### config.mk
export PLATFORM = ihp-sg13g2
export DESIGN_NAME = bch_chien_search_flat
export DESIGN_NICKNAME = d
export VERILOG_FILES = /design/src/rtl/bch_chien_search_if.sv /design/src/rtl/bch_chien_search.sv /design/src/flat_wrapper.sv
export SDC_FILE = /design/constraint.sdc
export NUM_CORES = 1
export LEC_CHECK = 0
export ABC_CLOCK_PERIOD_IN_PS = 1100
export BUFFER_PORTS_ARGS = -buffer_cell sg13g2_buf_2
export CAP_MARGIN = 30
export CORE_MARGIN = 17
export CORE_UTILIZATION = 51
export DETAILED_ROUTE_END_ITERATION = 12
export PLACE_DENSITY = 0.77
export SLEW_MARGIN = 20
export SYNTH_ARGS = -nofsm -noshare
export SYNTH_HDL_FRONTEND = slang
export SYNTH_SLANG_ARGS = --single-unit
### constraint.sdc
create_clock -name iclk -period 1.1 [get_ports iclk]
set_input_delay 0.22 -clock iclk [delete_from_list [all_inputs] [get_ports iclk]]
set_output_delay 0.22 -clock iclk [all_outputs]
set_load 0.01 [all_outputs]
### src/rtl/bch_chien_search_if.sv
// Locator-polynomial handshake between the Berlekamp stage (master) and the Chien search (slave).
// oerr_cnt exists only when BCH_CHIEN_ERRCNT_EN is defined.
interface bch_chien_search_if #(
  parameter int m     = 4,
  parameter int t     = 3,
  parameter int PTR_W = 3
);
  localparam int CW = $clog2(t + 2);

  logic                  iloc_poly_val;
  logic [t:0][m-1:0]     iloc_poly;
  logic [PTR_W-1:0]      iloc_poly_ptr;
  logic                  iloc_failed;
  logic                  ordy;
  logic                  oval;
  logic                  osop;
  logic                  oeop;
  logic                  oerr;
  logic                  odecfail;
`ifdef BCH_CHIEN_ERRCNT_EN
  logic [CW-1:0]         oerr_cnt;
`endif

  modport master (
    output iloc_poly_val, iloc_poly, iloc_poly_ptr, iloc_failed,
`ifdef BCH_CHIEN_ERRCNT_EN
    input  oerr_cnt,
`endif
    input  ordy, oval, osop, oeop, oerr, odecfail
  );

  modport slave (
    input  iloc_poly_val, iloc_poly, iloc_poly_ptr, iloc_failed,
`ifdef BCH_CHIEN_ERRCNT_EN
    output oerr_cnt,
`endif
    output ordy, oval, osop, oeop, oerr, odecfail
  );
endinterface

### src/rtl/bch_chien_search.sv
// Sequential Chien search: one codeword position per clock, MSB first, with end-of-frame failure check.
// Optional macro BCH_CHIEN_ERRCNT_EN adds the saturated root-count output oerr_cnt.
module bch_chien_search #(
  parameter int         m       = 4,
  parameter int         n       = 15,
  parameter int         t       = 3,
  parameter logic [m:0] irrpoly = 5'b10011,
  parameter int         PTR_W   = 3
) (
  input  logic                 iclk,
  input  logic                 ireset,
  bch_chien_search_if.slave    loc
);
  localparam int NF    = 2**m - 1;
  localparam int CW    = $clog2(t + 2);
  localparam int KW    = (n > 1) ? $clog2(n) : 1;
  localparam int SHIFT = NF - n + 1;

  typedef enum logic {IDLE, SEARCH} state_e;

  state_e            state_q, state_d;
  logic [t:0][m-1:0] r_q, r_d;
  logic [KW-1:0]     k_q, k_d;
  logic              failed_q, failed_d;
  logic [CW-1:0]     deg_q, deg_d;
  logic [CW-1:0]     rootCnt_q, rootCnt_d;
  logic [PTR_W-1:0]  ptr_q, ptr_d;

  logic [m-1:0]      evalSum;
  logic              hit;
  logic              lastPos;
  logic              loadEn;
  logic              rdy;
  logic [CW-1:0]     cntNext;
  logic [CW-1:0]     loadDeg;

  function automatic logic [m-1:0] xtime(input logic [m-1:0] a);
    return {a[m-2:0], 1'b0} ^ (a[m-1] ? irrpoly[m-1:0] : '0);
  endfunction

  function automatic logic [m-1:0] gfMul(input logic [m-1:0] a, input logic [m-1:0] b);
    logic [m-1:0] acc;
    logic [m-1:0] sh;
    acc = '0;
    sh  = a;
    for (int j = 0; j < m; j++) begin
      if (b[j]) acc = acc ^ sh;
      sh = xtime(sh);
    end
    return acc;
  endfunction

  // Only ever called with elaboration-time exponents, so it folds to a constant.
  function automatic logic [m-1:0] alphaPow(input int e);
    logic [m-1:0] p;
    int           em;
    p  = {{(m-1){1'b0}}, 1'b1};
    em = e % NF;
    for (int j = 0; j < NF; j++) begin
      if (j < em) p = xtime(p);
    end
    return p;
  endfunction

  always_comb begin
    evalSum = '0;
    for (int i = 0; i <= t; i++) evalSum = evalSum ^ r_q[i];
  end

  always_comb begin
    loadDeg = '0;
    for (int i = 0; i <= t; i++) begin
      if (loc.iloc_poly[i] != '0) loadDeg = CW'(i);
    end
  end

  assign hit     = (state_q == SEARCH) && (evalSum == '0);
  assign lastPos = (state_q == SEARCH) && (k_q == KW'(n - 1));
  assign cntNext = (hit && (rootCnt_q != CW'(t + 1))) ? rootCnt_q + 1'b1 : rootCnt_q;
  assign rdy     = (state_q == IDLE) || lastPos;
  assign loadEn  = loc.iloc_poly_val && rdy;

  // A load on the final search cycle starts the next frame with no idle gap.
  always_comb begin
    state_d   = state_q;
    r_d       = r_q;
    k_d       = k_q;
    failed_d  = failed_q;
    deg_d     = deg_q;
    rootCnt_d = rootCnt_q;
    ptr_d     = ptr_q;
    if (state_q == SEARCH) begin
      for (int i = 0; i <= t; i++) r_d[i] = gfMul(r_q[i], alphaPow(i));
      k_d       = k_q + 1'b1;
      rootCnt_d = cntNext;
      if (lastPos) state_d = IDLE;
    end
    if (loadEn) begin
      state_d   = SEARCH;
      k_d       = '0;
      rootCnt_d = '0;
      failed_d  = loc.iloc_failed | (loc.iloc_poly[0] == '0);
      deg_d     = loadDeg;
      ptr_d     = loc.iloc_poly_ptr;
      for (int i = 0; i <= t; i++) r_d[i] = gfMul(loc.iloc_poly[i], alphaPow(i * SHIFT));
    end
  end

  always_ff @(posedge iclk or posedge ireset) begin
    if (ireset) begin
      state_q   <= IDLE;
      r_q       <= '0;
      k_q       <= '0;
      failed_q  <= 1'b0;
      deg_q     <= '0;
      rootCnt_q <= '0;
      ptr_q     <= '0;
    end else begin
      state_q   <= state_d;
      r_q       <= r_d;
      k_q       <= k_d;
      failed_q  <= failed_d;
      deg_q     <= deg_d;
      rootCnt_q <= rootCnt_d;
      ptr_q     <= ptr_d;
    end
  end

  assign loc.ordy     = rdy;
  assign loc.oval     = (state_q == SEARCH);
  assign loc.osop     = (state_q == SEARCH) && (k_q == '0);
  assign loc.oeop     = lastPos;
  assign loc.oerr     = hit;
  assign loc.odecfail = lastPos && (failed_q || (cntNext != deg_q));
`ifdef BCH_CHIEN_ERRCNT_EN
  assign loc.oerr_cnt = lastPos ? cntNext : '0;
`endif
endmodule

### src/flat_wrapper.sv
// flat-port wrapper written by rule: the top's interface ports become plain ports
module bch_chien_search_flat 
#(
  parameter int         m       = 4,
  parameter int         n       = 15,
  parameter int         t       = 3,
  parameter logic [m:0] irrpoly = 5'b10011,
  parameter int         PTR_W   = 3
)
  (iclk, ireset, loc_iloc_poly_val, loc_iloc_poly, loc_iloc_poly_ptr, loc_iloc_failed, loc_ordy, loc_oval, loc_osop, loc_oeop, loc_oerr, loc_odecfail);
  bch_chien_search_if #(.m(m), .t(t), .PTR_W(PTR_W)) loc_i ();
  input  logic iclk;
  input  logic ireset;
  input wire logic [$bits(loc_i.iloc_poly_val)-1:0] loc_iloc_poly_val;
  input wire logic [$bits(loc_i.iloc_poly)-1:0] loc_iloc_poly;
  input wire logic [$bits(loc_i.iloc_poly_ptr)-1:0] loc_iloc_poly_ptr;
  input wire logic [$bits(loc_i.iloc_failed)-1:0] loc_iloc_failed;
  output wire logic [$bits(loc_i.ordy)-1:0] loc_ordy;
  output wire logic [$bits(loc_i.oval)-1:0] loc_oval;
  output wire logic [$bits(loc_i.osop)-1:0] loc_osop;
  output wire logic [$bits(loc_i.oeop)-1:0] loc_oeop;
  output wire logic [$bits(loc_i.oerr)-1:0] loc_oerr;
  output wire logic [$bits(loc_i.odecfail)-1:0] loc_odecfail;
  assign loc_i.iloc_poly_val = loc_iloc_poly_val;
  assign loc_i.iloc_poly = loc_iloc_poly;
  assign loc_i.iloc_poly_ptr = loc_iloc_poly_ptr;
  assign loc_i.iloc_failed = loc_iloc_failed;
  assign loc_ordy = loc_i.ordy;
  assign loc_oval = loc_i.oval;
  assign loc_osop = loc_i.osop;
  assign loc_oeop = loc_i.oeop;
  assign loc_oerr = loc_i.oerr;
  assign loc_odecfail = loc_i.odecfail;
  bch_chien_search #(.m(m), .n(n), .t(t), .irrpoly(irrpoly), .PTR_W(PTR_W)) u_core (.iclk(iclk), .ireset(ireset), .loc(loc_i));
endmodule
### Yosys cells after proc, flatten, opt, wreduce, memory -nomap -nowiden

Cells that the tools add are included.

| word-level totals | value |
|---|---|
| bits in registers | 28 |
| output and inout port bits | 6 |
| word-level logic and storage cells | 71 |

| cells by class | value |
|---|---|
| $add $sub $neg | 2 |
| equal/unequal tests | 3 |
| mux-type cells | 25 |
| bitwise operators | 17 |
| reductions and logical operators | 15 |

Operator list:

| cell | number |
|---|---|
| bitwise XOR 4 bit | 15 |
| 2-to-1 mux 16 bit | 2 |
| 2-to-1 mux 2 bit | 12 |
| 2-to-1 mux 3 bit | 5 |
| zero test 4 bit | 3 |
| nonzero test 4 bit | 3 |
| 2-to-1 mux 4 bit | 2 |
| logical AND 1 bit | 6 |
| adder 4 x 1 -> 4 bit (second input constant) | 1 |
| equality test 4 bit (second input constant) | 1 |
| 2-to-1 mux 1 bit | 4 |
| adder 3 x 1 -> 3 bit (second input constant) | 1 |
| != test 3 bit | 1 |
| != test 3 bit (second input constant) | 1 |
| logical OR 1 bit | 2 |
| nonzero test 2 bit | 1 |
| NOT 1 bit | 1 |
| OR 1 bit | 1 |

### Logic depth before layout (Yosys ltp)

Gate-level depths: netlist of run 1.

| depth | value |
|---|---|
| depth after elaboration | 10 |
| gate-level depth with buffers | 7 |
| mapped depth without buffers | 5 |

### Worst setup path before layout of run 1

Ideal clock, no wire load.

| timing path | value |
|---|---|
| path type | flip-flop to output port |
| start | register u_core.r_q[15] in the netlist's numbering |
| end | output port loc_odecfail |
| arrival | 0.890 ns |
| path slack | -0.010 ns |
| stages on the path, launching flop included | 6 |
| cell sequence | dfrbpq_1 > xor2_1 > xnor2_1 > and3_1 > a21oi_1 > nor4_1 |

| on the way | value |
|---|---|
| word-level cells in the longest chain between the ends | 8 |

RTL lines:

| what | line | text |
|---|---|---|
| start: declaration | bch_chien_search.sv:22 | `logic [t:0][m-1:0] r_q, r_d;` |
| start signal: assignment | bch_chien_search.sv:120 | `r_q <= r_d;` |
| bitwise XOR 4 bit | bch_chien_search.sv:67 | `for (int i = 0; i <= t; i++) evalSum = evalSum ^ r_q[i];` |
| zero test 4 bit | bch_chien_search.sv:77 | `assign hit = (state_q == SEARCH) && (evalSum == '0);` |
| logical AND 1 bit | bch_chien_search.sv:77 |  |
| logical AND 1 bit | bch_chien_search.sv:79 | `assign cntNext = (hit && (rootCnt_q != CW'(t + 1))) ? rootCnt_q + 1'b1 : rootCnt_q;` |
| 2-to-1 mux 3 bit | bch_chien_search.sv:79 |  |
| != test 3 bit | bch_chien_search.sv:134 | `assign loc.odecfail = lastPos && (failed_q \|\| (cntNext != deg_q));` |
| logical OR 1 bit | bch_chien_search.sv:134 |  |
| logical AND 1 bit | bch_chien_search.sv:134 |  |
| end: declaration | flat_wrapper.sv:23 | `output wire logic [$bits(loc_i.odecfail)-1:0] loc_odecfail;` |

Every way passes these cells.

### Worst setup path after layout of run 1

| timing path | value |
|---|---|
| start | register u_core.r_q[12] in the netlist's numbering |
| end | output port loc_odecfail |

Same word-level chain as after synthesis.

==> results of run 1 <==
layer usage:
layer,part of all wire (%),up-vias
Metal4,4.2,4
Metal5,0.38,-
Metal3,41,59
Metal2,54,696
Metal1,-,798
registers in the layout (all words and copies together) (netlist names):
signal	flops
u_core.loc.oval	1
u_core.r_q	16
u_core.rootCnt_q	3
u_core.failed_q	1
u_core.k_q	4
u_core.deg_q	2
metrics by stage:
stage / setup slack, ns / hold WS (ns)
2_1_floorplan: 0.02532 / 0.2765
3_3_place_gp: -0.06466 / 0.2901
3_5_place_dp: -0.09513 / 0.3119
4_1_cts: -0.2793 / 0.2016
5_1_grt: -0.3774 / 0.2053
6_report: -0.2773 / 0.2147
kinds of logic (layout without fill, tap and decap cells):
| group | after synthesis | count (layout) | share of synthesized area [%] |
|---|---|---|---|
| and+or+nand+nor | 83 | 83 | 25.44 |
| AOI/OAI and AO/OA | 29 | 29 | 9.822 |
| DFF | 27 | 27 | 44.48 |
| xor gates and xnor gates | 25 | 25 | 12.20 |
| buffers and inverters | 14 | 85 | 3.783 |
| muxes | 7 | 7 | 4.271 |
power by group:
part / switching, mW / total [mW] / internal (mW)
clock: 0.207 / 0.378 / 0.171
combinational: 1.15 / 2.34 / 1.19
sequential: 0.190 / 2.20 / 2.01
total: 1.55 / 4.92 / 3.37
tightest hold or removal path, cell delays in order:
cell    delay, ns
buf_2        0.06
nor2_1       0.06
nor3_1       0.04
cell usage in the layout, fill, tap and decap left out, types with 3 or more instances in the layout:
cell	n
nor4_1	6
xor2_1	10
buf_1	37
and2_2	3
nand4_1	3
dfrbpq_1	20
buf_4	7
nor2b_1	3
a21o_1	3
a21oi_1	7
nor3_1	8
dfrbpq_2	7
buf_2	32
inv_1	7
mux2_1	7
xnor2_1	15
nand2_1	6
o21ai_1	13
nor2_1	24
nand3_1	6
nand2b_1	7
cell type report:
cell class,instances,area share (%)
clock buffer,5,1.992
clock inverter,1,0.1494
multi-input combinational,144,43.33
sequential,27,36.65
timing repair buffer,72,16.78
inverter,7,1.096
final timing paths:
path                                            end  cells past startpoint  slack, ns
worst max-delay path                   loc_odecfail                      6      -0.28
worst min-delay path                  u_core.r_q[6]                      3       0.21
worst max register to register  u_core.rootCnt_q[1]                      7      -0.07
worst min register to register        u_core.k_q[3]                      2       0.33
max in group asynchronous             u_core.r_q[3]                      3       0.50
min in group asynchronous            u_core.r_q[11]                      2       0.31
timing repair:
| action | 4_1_cts | 5_1_grt |
|---|---|---|
| setup buffers | 1 | 3 |
| pin swaps | 10 | 9 |
| gates resized for setup | 15 | 8 |
| endpoints found under the setup margin | 6 | 20 |
| hold buffers | 0 | 0 |
==> impl_metrics.toml, run 1 <==
[status]
status = "finished with violations"
failed_checks = "negative setup slack"

[yosys]
syn_nets = 208
synth_top_area_share_pct = 44.48
ys_types = 32
synth_largest_area_cell = "dfrbpq_1"
ys_seq_area_share_pct = 44.48
ys_seq_elements = 27
synth_flop_cell = "dfrbpq_1"
yosysMostFrequentCell = "dfrbpq_1"
synth_area_mm2 = 0.002974
ys_warn_count = 1
synth_common_cells = "27 x dfrbpq_1, 24 x nor2_1, 15 x xnor2_1, 13 x o21ai_1, 10 x xor2_1"
avgSynthCellArea_um2 = 16.07
synthCells = 185
synthTopCellsByArea = "dfrbpq_1 44%, xnor2_1 7.3%, nor2_1 5.9%"

[power_and_ir_drop]
power_mw = 4.923
cellPowerDensity_mw_per_mm2 = 1351
vdd_drop_max_uv = 9914
p_leak_nw = 134.8

[clock_tree]
worstSkewPairLatency_ns = 0.20
numCtsBuffers = 5
htree_levels = 2
cts_tree = "done"
cts_root_buf = "buf_4"
clock-sinks = 27
clockBufferDepth = 2
clk_pin_slew_ns = 0.05

[cells_and_area]
fill_cells = 272
fin_area_mm2 = 0.003643
regArea_mm2 = 0.001335
fin_cells = 256
final_util_pct = 66.89
num_antenna_cells = 0
area_growth_pct = 22.51
multiInputGateArea_mm2 = 0.001579
drive_gt1_share_pct = 24.22
nets = 280

[timing]
drv_fanout = 0
max_freq_mhz = 726.1
maxSlewViolCount = 0
setup-tns-final_ns = -0.7098
setup_violations = 6
grt_setup_unrepaired = "true"
skew_ns = 0.005268
period_share_pct = 125.2
finalHoldViolCount = 0
setup_slack_ns = -0.2773
maxSlewHeadroom_pct = 87.47
period_minus_slack_ns = 1.377
tightestPinTransition_ns = 0.3141

[floorplan]
core_area_mm2 = 0.005447
tapCellCount = 0
design.die.area_mm2 = 0.01218
die_w_um = 110.4
ios = 29
rows = 19
start_util_pct = 54.60
die_h_um = 110.4

[detailed_routing]
wl_per_cell_um = 22.74
routed-wl-metal4_um = 247
routed_wl_mm = 5.822
via_per_inst = 6.082
wl_metal3_mm = 2.403
ant_nets = 0
vias = 1557
drt_iter0_markers = 75
drc = 0
drt_pass1_iterations = 4
wl_metal2_mm = 3.148

[grt]
grt.overflow.total = 0
grt_util_metal4_pct = 0.3155
grt_max_degree = 9
grt_pass1_wl_mm = 9.734
grt_busiest_layer = "Metal2"
grt_util_metal2_pct = 18.85
grt_pass1_vias = 1590
grtUsagemetal3_pct = 10.52
antenna_found_initial = 0
track_usage_pct = 7.140

[setup_path]
crit_chain = "xnor2_1 > xnor2_1 > and3_2 > a21oi_2 > nor4_2 > buf_2"
cp_max_fo = 3
crit_top_cell = "xnor2_1"
path_delay_family = "simple AND/OR/NAND/NOR gates"
slowest_delay_ns = 0.21
crit_required_ns = 0.88
cp-end-kind = "output pin"
crit_arrival_ns = 1.16
regToRegStartpoint = "u_core.r_q[12]"
cp_slowest_cell = "dfrbpq_2"
crit_start = "u_core.r_q[12]"
cp-start-kind = "flip-flop"
setup.worst_path.class = "reg -> out"
crit_buf_inv = 1

[placement]
place_inst = 246
dpl_cell_area_mm2 = 0.003464
hpwl_mm = 4.782
gp_congestion = 0.5095
port_buffers = 25

[hold_path]
min-delay-start = "loc_iloc_poly[5]"
hp-class = "in -> reg"

[job]
cap_violations = 0
Power figures use the tool's default switching activity.
==> inputs of run 2 (changes only) <==
Settings changed: ABC_CLOCK_PERIOD_IN_PS 1100 to 1700, CORE_UTILIZATION 51 to 61, CTS_CLUSTER_DIAMETER set to 150, PLACE_DENSITY 0.77 to 0.87.
Clock period 1.1 ns to 1.7 ns, I/O delays scaled along.
==> run 2 against run 1 <==
Compared with the run above: the run now ends clean; setup slack better by 0.33 ns; clock skew is 0.0029 ns higher; power is 42% lower.
==> impl_metrics.toml, run 2 (synthesis results as in run 1) <==
[clock_tree]
htree_levels = 2
numCtsBuffers = 5
postCtsHoldBufs = 0
clk_pin_slew_ns = 0.08
clockBufferDepth = 2
worstSkewPairLatency_ns = 0.21
clock-sinks = 27
cts_tree = "done"
cts_root_buf = "buf_2"

[cells_and_area]
fill_cells = 195
num_antenna_cells = 0
largest_reg_flops = 16
area_growth_pct = 12.45
reg.largest.list = "u_core.r_q x16, u_core.k_q x4, u_core.rootCnt_q x3"
final_common_cell = "buf_2"
nets = 251
mostFrequentLayoutCells = "30 x buf_2, 24 x nor2_1, 19 x dfrbpq_1"
fin_cells = 227
drive_gt1_share_pct = 20.26
top_register = "u_core.r_q"

[setup_path]
crit_arrival_ns = 1.31
setup.worst_path.class = "reg -> out"
crit_buf_inv = 1
cp_slowest_cell = "dfrbpq_2"
cp-start-kind = "flip-flop"
setup.worst_path.end = "loc_odecfail"
crit_required_ns = 1.36
cp_max_fo = 6
crit_cells = 6
r2r_end = "u_core.r_q[15]"
reg2reg_slack_ns = 0.41
crit_start = "u_core.r_q[15]"
path_delay_family = "simple AND/OR/NAND/NOR gates"
crit_chain = "xor2_1 > xnor2_1 > nand3_1 > nor3_1 > nor4_2 > buf_2"
regToRegStartpoint = "u_core.loc.oval"
slowest_delay_ns = 0.25
r2r_cells = 6
cp-end-kind = "output pin"

[floorplan]
start_util_pct = 66.95
core_area_mm2 = 0.004442
tapCellCount = 0
die_h_um = 103.8
design.die.area_mm2 = 0.01078
rows = 17
die_w_um = 103.8
ios = 29

[detailed_routing]
vias = 1500
drt_iter0_markers = 121
wl_per_cell_um = 25.68
ant_nets = 0
routed_wl_mm = 5.829
via_per_inst = 6.608
drt_pass1_iterations = 4
drc = 0

[power_and_ir_drop]
p_leak_nw = 89.15
switching_share_pct = 32.14
cellPowerDensity_mw_per_mm2 = 854.7
p_switching_mw = 0.9185
p_seq_share_pct = 53.3
vdd_drop_max_uv = 10560
power_mw = 2.858
intPower_mw = 1.940
pwr-share-comb_pct = 40.1
clkPwrFrac_pct = 6.6

[timing]
period_share_pct = 97.10
finalHoldViolCount = 0
setup-tns-final_ns = 0
max_freq_mhz = 605.8
setup_violations = 0
maxSlewHeadroom_pct = 86.90
skew_ns = 0.008206
maxSlewViolCount = 0
period_minus_slack_ns = 1.651
tightestPinTransition_ns = 0.3284
drv_fanout = 0

[grt]
grt.overflow.total = 0
grt_max_degree = 9
track_usage_pct = 7.803
grt_pass1_wl_mm = 9.129
grt_pass1_vias = 1449
antenna_found_initial = 0

[hold_path]
min-delay-start = "loc_iloc_poly[9]"
hp-class = "in -> reg"

[status]
status = "completed"

[placement]
place_inst = 217
port_buffers = 25
gp_congestion = 0.5087
hpwl_mm = 4.637

[job]
cap_violations = 0
[run 2: cell type report]
class	count	area [µm²]	area share [%]
clock inverter	1	5.443	0.1628
timing repair buffer	43	357.4	10.69
clock buffer	5	45.36	1.356
inverter	7	38.10	1.139
sequential	27	1337	39.99
multi-input combinational	144	1560	46.66
[run 2: metal layers]
layer | global-route usage [%] | vias up | routed length (µm)
Metal1 | - | 739 | -
Metal3 | 11.09 | 95 | 2262
Metal2 | 21.46 | 666 | 3069
Metal5 | 0 | - | 0
Metal4 | 0 | 0 | 497
[run 2: worst reg2reg max path, stage by stage, from the launching register on]
cell and delay, ns:
dfrbpq_1 0.23, buf_1 0.17, buf_1 0.15, nand4_1 0.20, and3_1 0.15, o21ai_1 0.11, and4_1 0.16
[run 2: how the worst min path moves through the flow]
stage                     cells after the start        endpoint  slack [ns]
after floorplan                               2   u_core.k_q[3]        0.28
after global placement                        2   u_core.k_q[3]        0.30
after detailed placement                      2   u_core.k_q[3]        0.31
after CTS                                     3  u_core.r_q[11]        0.31
after global routing                          2   u_core.r_q[0]        0.30
final                                         3  u_core.r_q[11]        0.32
[run 2: repair_timing]
action | CTS | global route
hold endpoints to repair | 0 | 0
endpoints found under the setup margin | 0 | 1
setup buffers | 0 | 4
resized for setup | 0 | 10
[run 2: power groups by stage]
stage	Sequential, mW	Combinational (mW)	Clock [mW]
after floorplan	1.45	0.866	0
after global placement	1.50	1.01	0
after detailed placement	1.52	1.07	0
after CTS	1.50	1.08	0.190
after global routing	1.55	1.26	0.219
final	1.52	1.15	0.187
[run 2: per-stage QoR]
stage	hold slack (ns)	area [µm²]	setup slack (ns)	util, %
floorplan	0.2765	2974	0.4695	-
global placement	0.2974	3228	0.3104	72.67
detailed placement	0.3063	3228	0.2553	72.67
CTS	0.3095	3279	0.0004042	73.82
global route	0.3023	3344	-0.06465	75.29
finish	0.3160	3344	0.04937	75.29
==> inputs of run 3 (changes only) <==
Settings changed: PLACE_DENSITY 0.87 to 0.95, SKIP_LAST_GASP set to 1.
==> run 3 against run 2 <==
Compared with the run above: design area grew 0.49%; sequential share of layout area shrank 0.19 points; core utilization grew 0.37 points; non-clock buffer count grew 2; setup slack gained 0.0098 ns; routed wire length grew 6.7%; sequential power is essentially flat; clock power grew 4%; critical path depth grew 2; die area is the same; global-route usage grew 0.45 points; critical path type unchanged; power grew 4.2%.
==> impl_metrics.toml, run 3 (synthesis results as in run 1) <==
[setup_path]
reg2reg_slack_ns = 0.35
setup.worst_path.class = "reg -> out"
regToRegStartpoint = "u_core.k_q[2]"
crit_arrival_ns = 1.30
cp-start-kind = "flip-flop"
r2r_end = "u_core.r_q[0]"
path_delay_family = "buffers and inverters"
crit_buf_inv = 3
crit_start = "u_core.r_q[14]"
slowest_delay_ns = 0.23
r2r_cells = 5
setup.worst_path.end = "loc_odecfail"
cp-end-kind = "output pin"
crit_cells = 8
cp_slowest_cell = "dfrbpq_2"
crit_chain = "xor2_1 > xnor2_1 > buf_1 > nand3_1 > buf_2 > o21ai_1 > nor4_2 > buf_2"
crit_top_cell = "buf_2"
cp_max_fo = 3
crit_required_ns = 1.36

[timing]
maxSlewViolCount = 0
drv_fanout = 0
skew_ns = 0.005451
max_freq_mhz = 609.5
setup-tns-final_ns = 0
setup_slack_ns = 0.05920
period_minus_slack_ns = 1.641
setup_violations = 0
tightestPinTransition_ns = 0.3070
finalHoldViolCount = 0
maxSlewHeadroom_pct = 87.76
period_share_pct = 96.52

[grt]
grt_max_degree = 9
grt_pass1_vias = 1510
track_usage_pct = 8.249
antenna_found_initial = 0
grt.overflow.total = 0
grt_pass1_wl_mm = 9.842

[detailed_routing]
wl_metal2_mm = 3.158
routed_wl_mm = 6.219
via_per_inst = 6.812
vias = 1560
wl_metal3_mm = 2.416
drt_iter0_markers = 116
wl_per_cell_um = 27.16
ant_nets = 0
routed-wl-metal4_um = 644
drt_pass1_iterations = 4
drc = 0

[cells_and_area]
mostFrequentLayoutCells = "31 x buf_2, 24 x nor2_1, 19 x buf_1, 19 x dfrbpq_1, 15 x xnor2_1"
area_growth_pct = 13.00
nets = 253
num_antenna_cells = 0
top_register = "u_core.r_q"
reg.largest.list = "u_core.r_q x16, u_core.k_q x4, u_core.rootCnt_q x3"
drive_gt1_share_pct = 20.96
final_common_cell = "buf_2"
fin_area_mm2 = 0.003360
final_util_pct = 75.65
largest_reg_flops = 16

[hold_path]
hp-class = "in -> reg"

[floorplan]
design.die.area_mm2 = 0.01078
rows = 17
ios = 29
tapCellCount = 0
die_h_um = 103.8
core_area_mm2 = 0.004442
die_w_um = 103.8
start_util_pct = 66.95

[placement]
gp_congestion = 0.4857
dpl_cell_area_mm2 = 0.003206
post-place-ws_ns = 0.2775
hpwl_mm = 4.783
port_buffers = 25

[power_and_ir_drop]
p_leak_nw = 89.11
vdd_drop_max_uv = 7721
cellPowerDensity_mw_per_mm2 = 886.4

[clock_tree]
htree_levels = 2
clk_pin_slew_ns = 0.08
numCtsBuffers = 5
postCtsHoldBufs = 0
cts_root_buf = "buf_2"
cts_tree = "done"
worstSkewPairLatency_ns = 0.21
clockBufferDepth = 2
clock-sinks = 27

[job]
cap_violations = 0

[status]
status = "completed"
==> run 3: worst min-delay path by stage <==
stage               cells after the start  slack, ns             start               to
detailed placement                      2       0.31   u_core.failed_q  u_core.failed_q
CTS                                     3       0.33  loc_iloc_poly[9]   u_core.r_q[11]
floorplan                               2       0.28     u_core.k_q[3]    u_core.k_q[3]
global placement                        2       0.29     u_core.k_q[3]    u_core.k_q[3]
global route                            2       0.31  loc_iloc_poly[3]    u_core.r_q[3]
finish                                  3       0.33  loc_iloc_poly[6]    u_core.r_q[7]
==> run 3: timing repair <==
item,4_1_cts,5_1_grt
resized for setup,0,11
setup endpoints to repair,0,2
setup buffers,0,9
==> run 3: layout make-up <==
class | instances | area, µm²
multi-input cells | 144 | 1560
flip-flops and latches | 27 | 1337
fillers | 186 | 1081
repair buffers | 45 | 373.8
clock buffers | 5 | 45.36
inverters | 7 | 38.10
clock inverters | 1 | 5.443
==> run 3: power by group <==
group,switching [mW],internal (mW)
Combinational,0.647,0.623
Sequential,0.218,1.30
Clock,0.132,0.0613
==> run 3: layer usage <==
metal	part of all wire (%)	GRT usage [%]	vias up
Metal1	-	-	746
Metal2	51	22.90	702
Metal3	39	10.72	112
Metal4	10	1.127	0
Metal5	0	0	-
==> run 3: per-stage QoR <==
stage	cells	hold slack (ns)	power (mW)
6_report	229	0.3336	2.978
5_1_grt	229	0.3073	3.165
4_1_cts	220	0.3258	2.811
3_5_place_dp	214	0.3125	2.630
3_3_place_gp	214	0.2949	2.494
2_1_floorplan	185	0.2765	2.318
==> run 3: worst register-to-register path: cells and delay by family, from the launching register on <==
family	cells	stage delay, ns
simple gates	2	0.37
flops	1	0.26
buf+inv	1	0.24
mux	1	0.22
compound gates	1	0.17
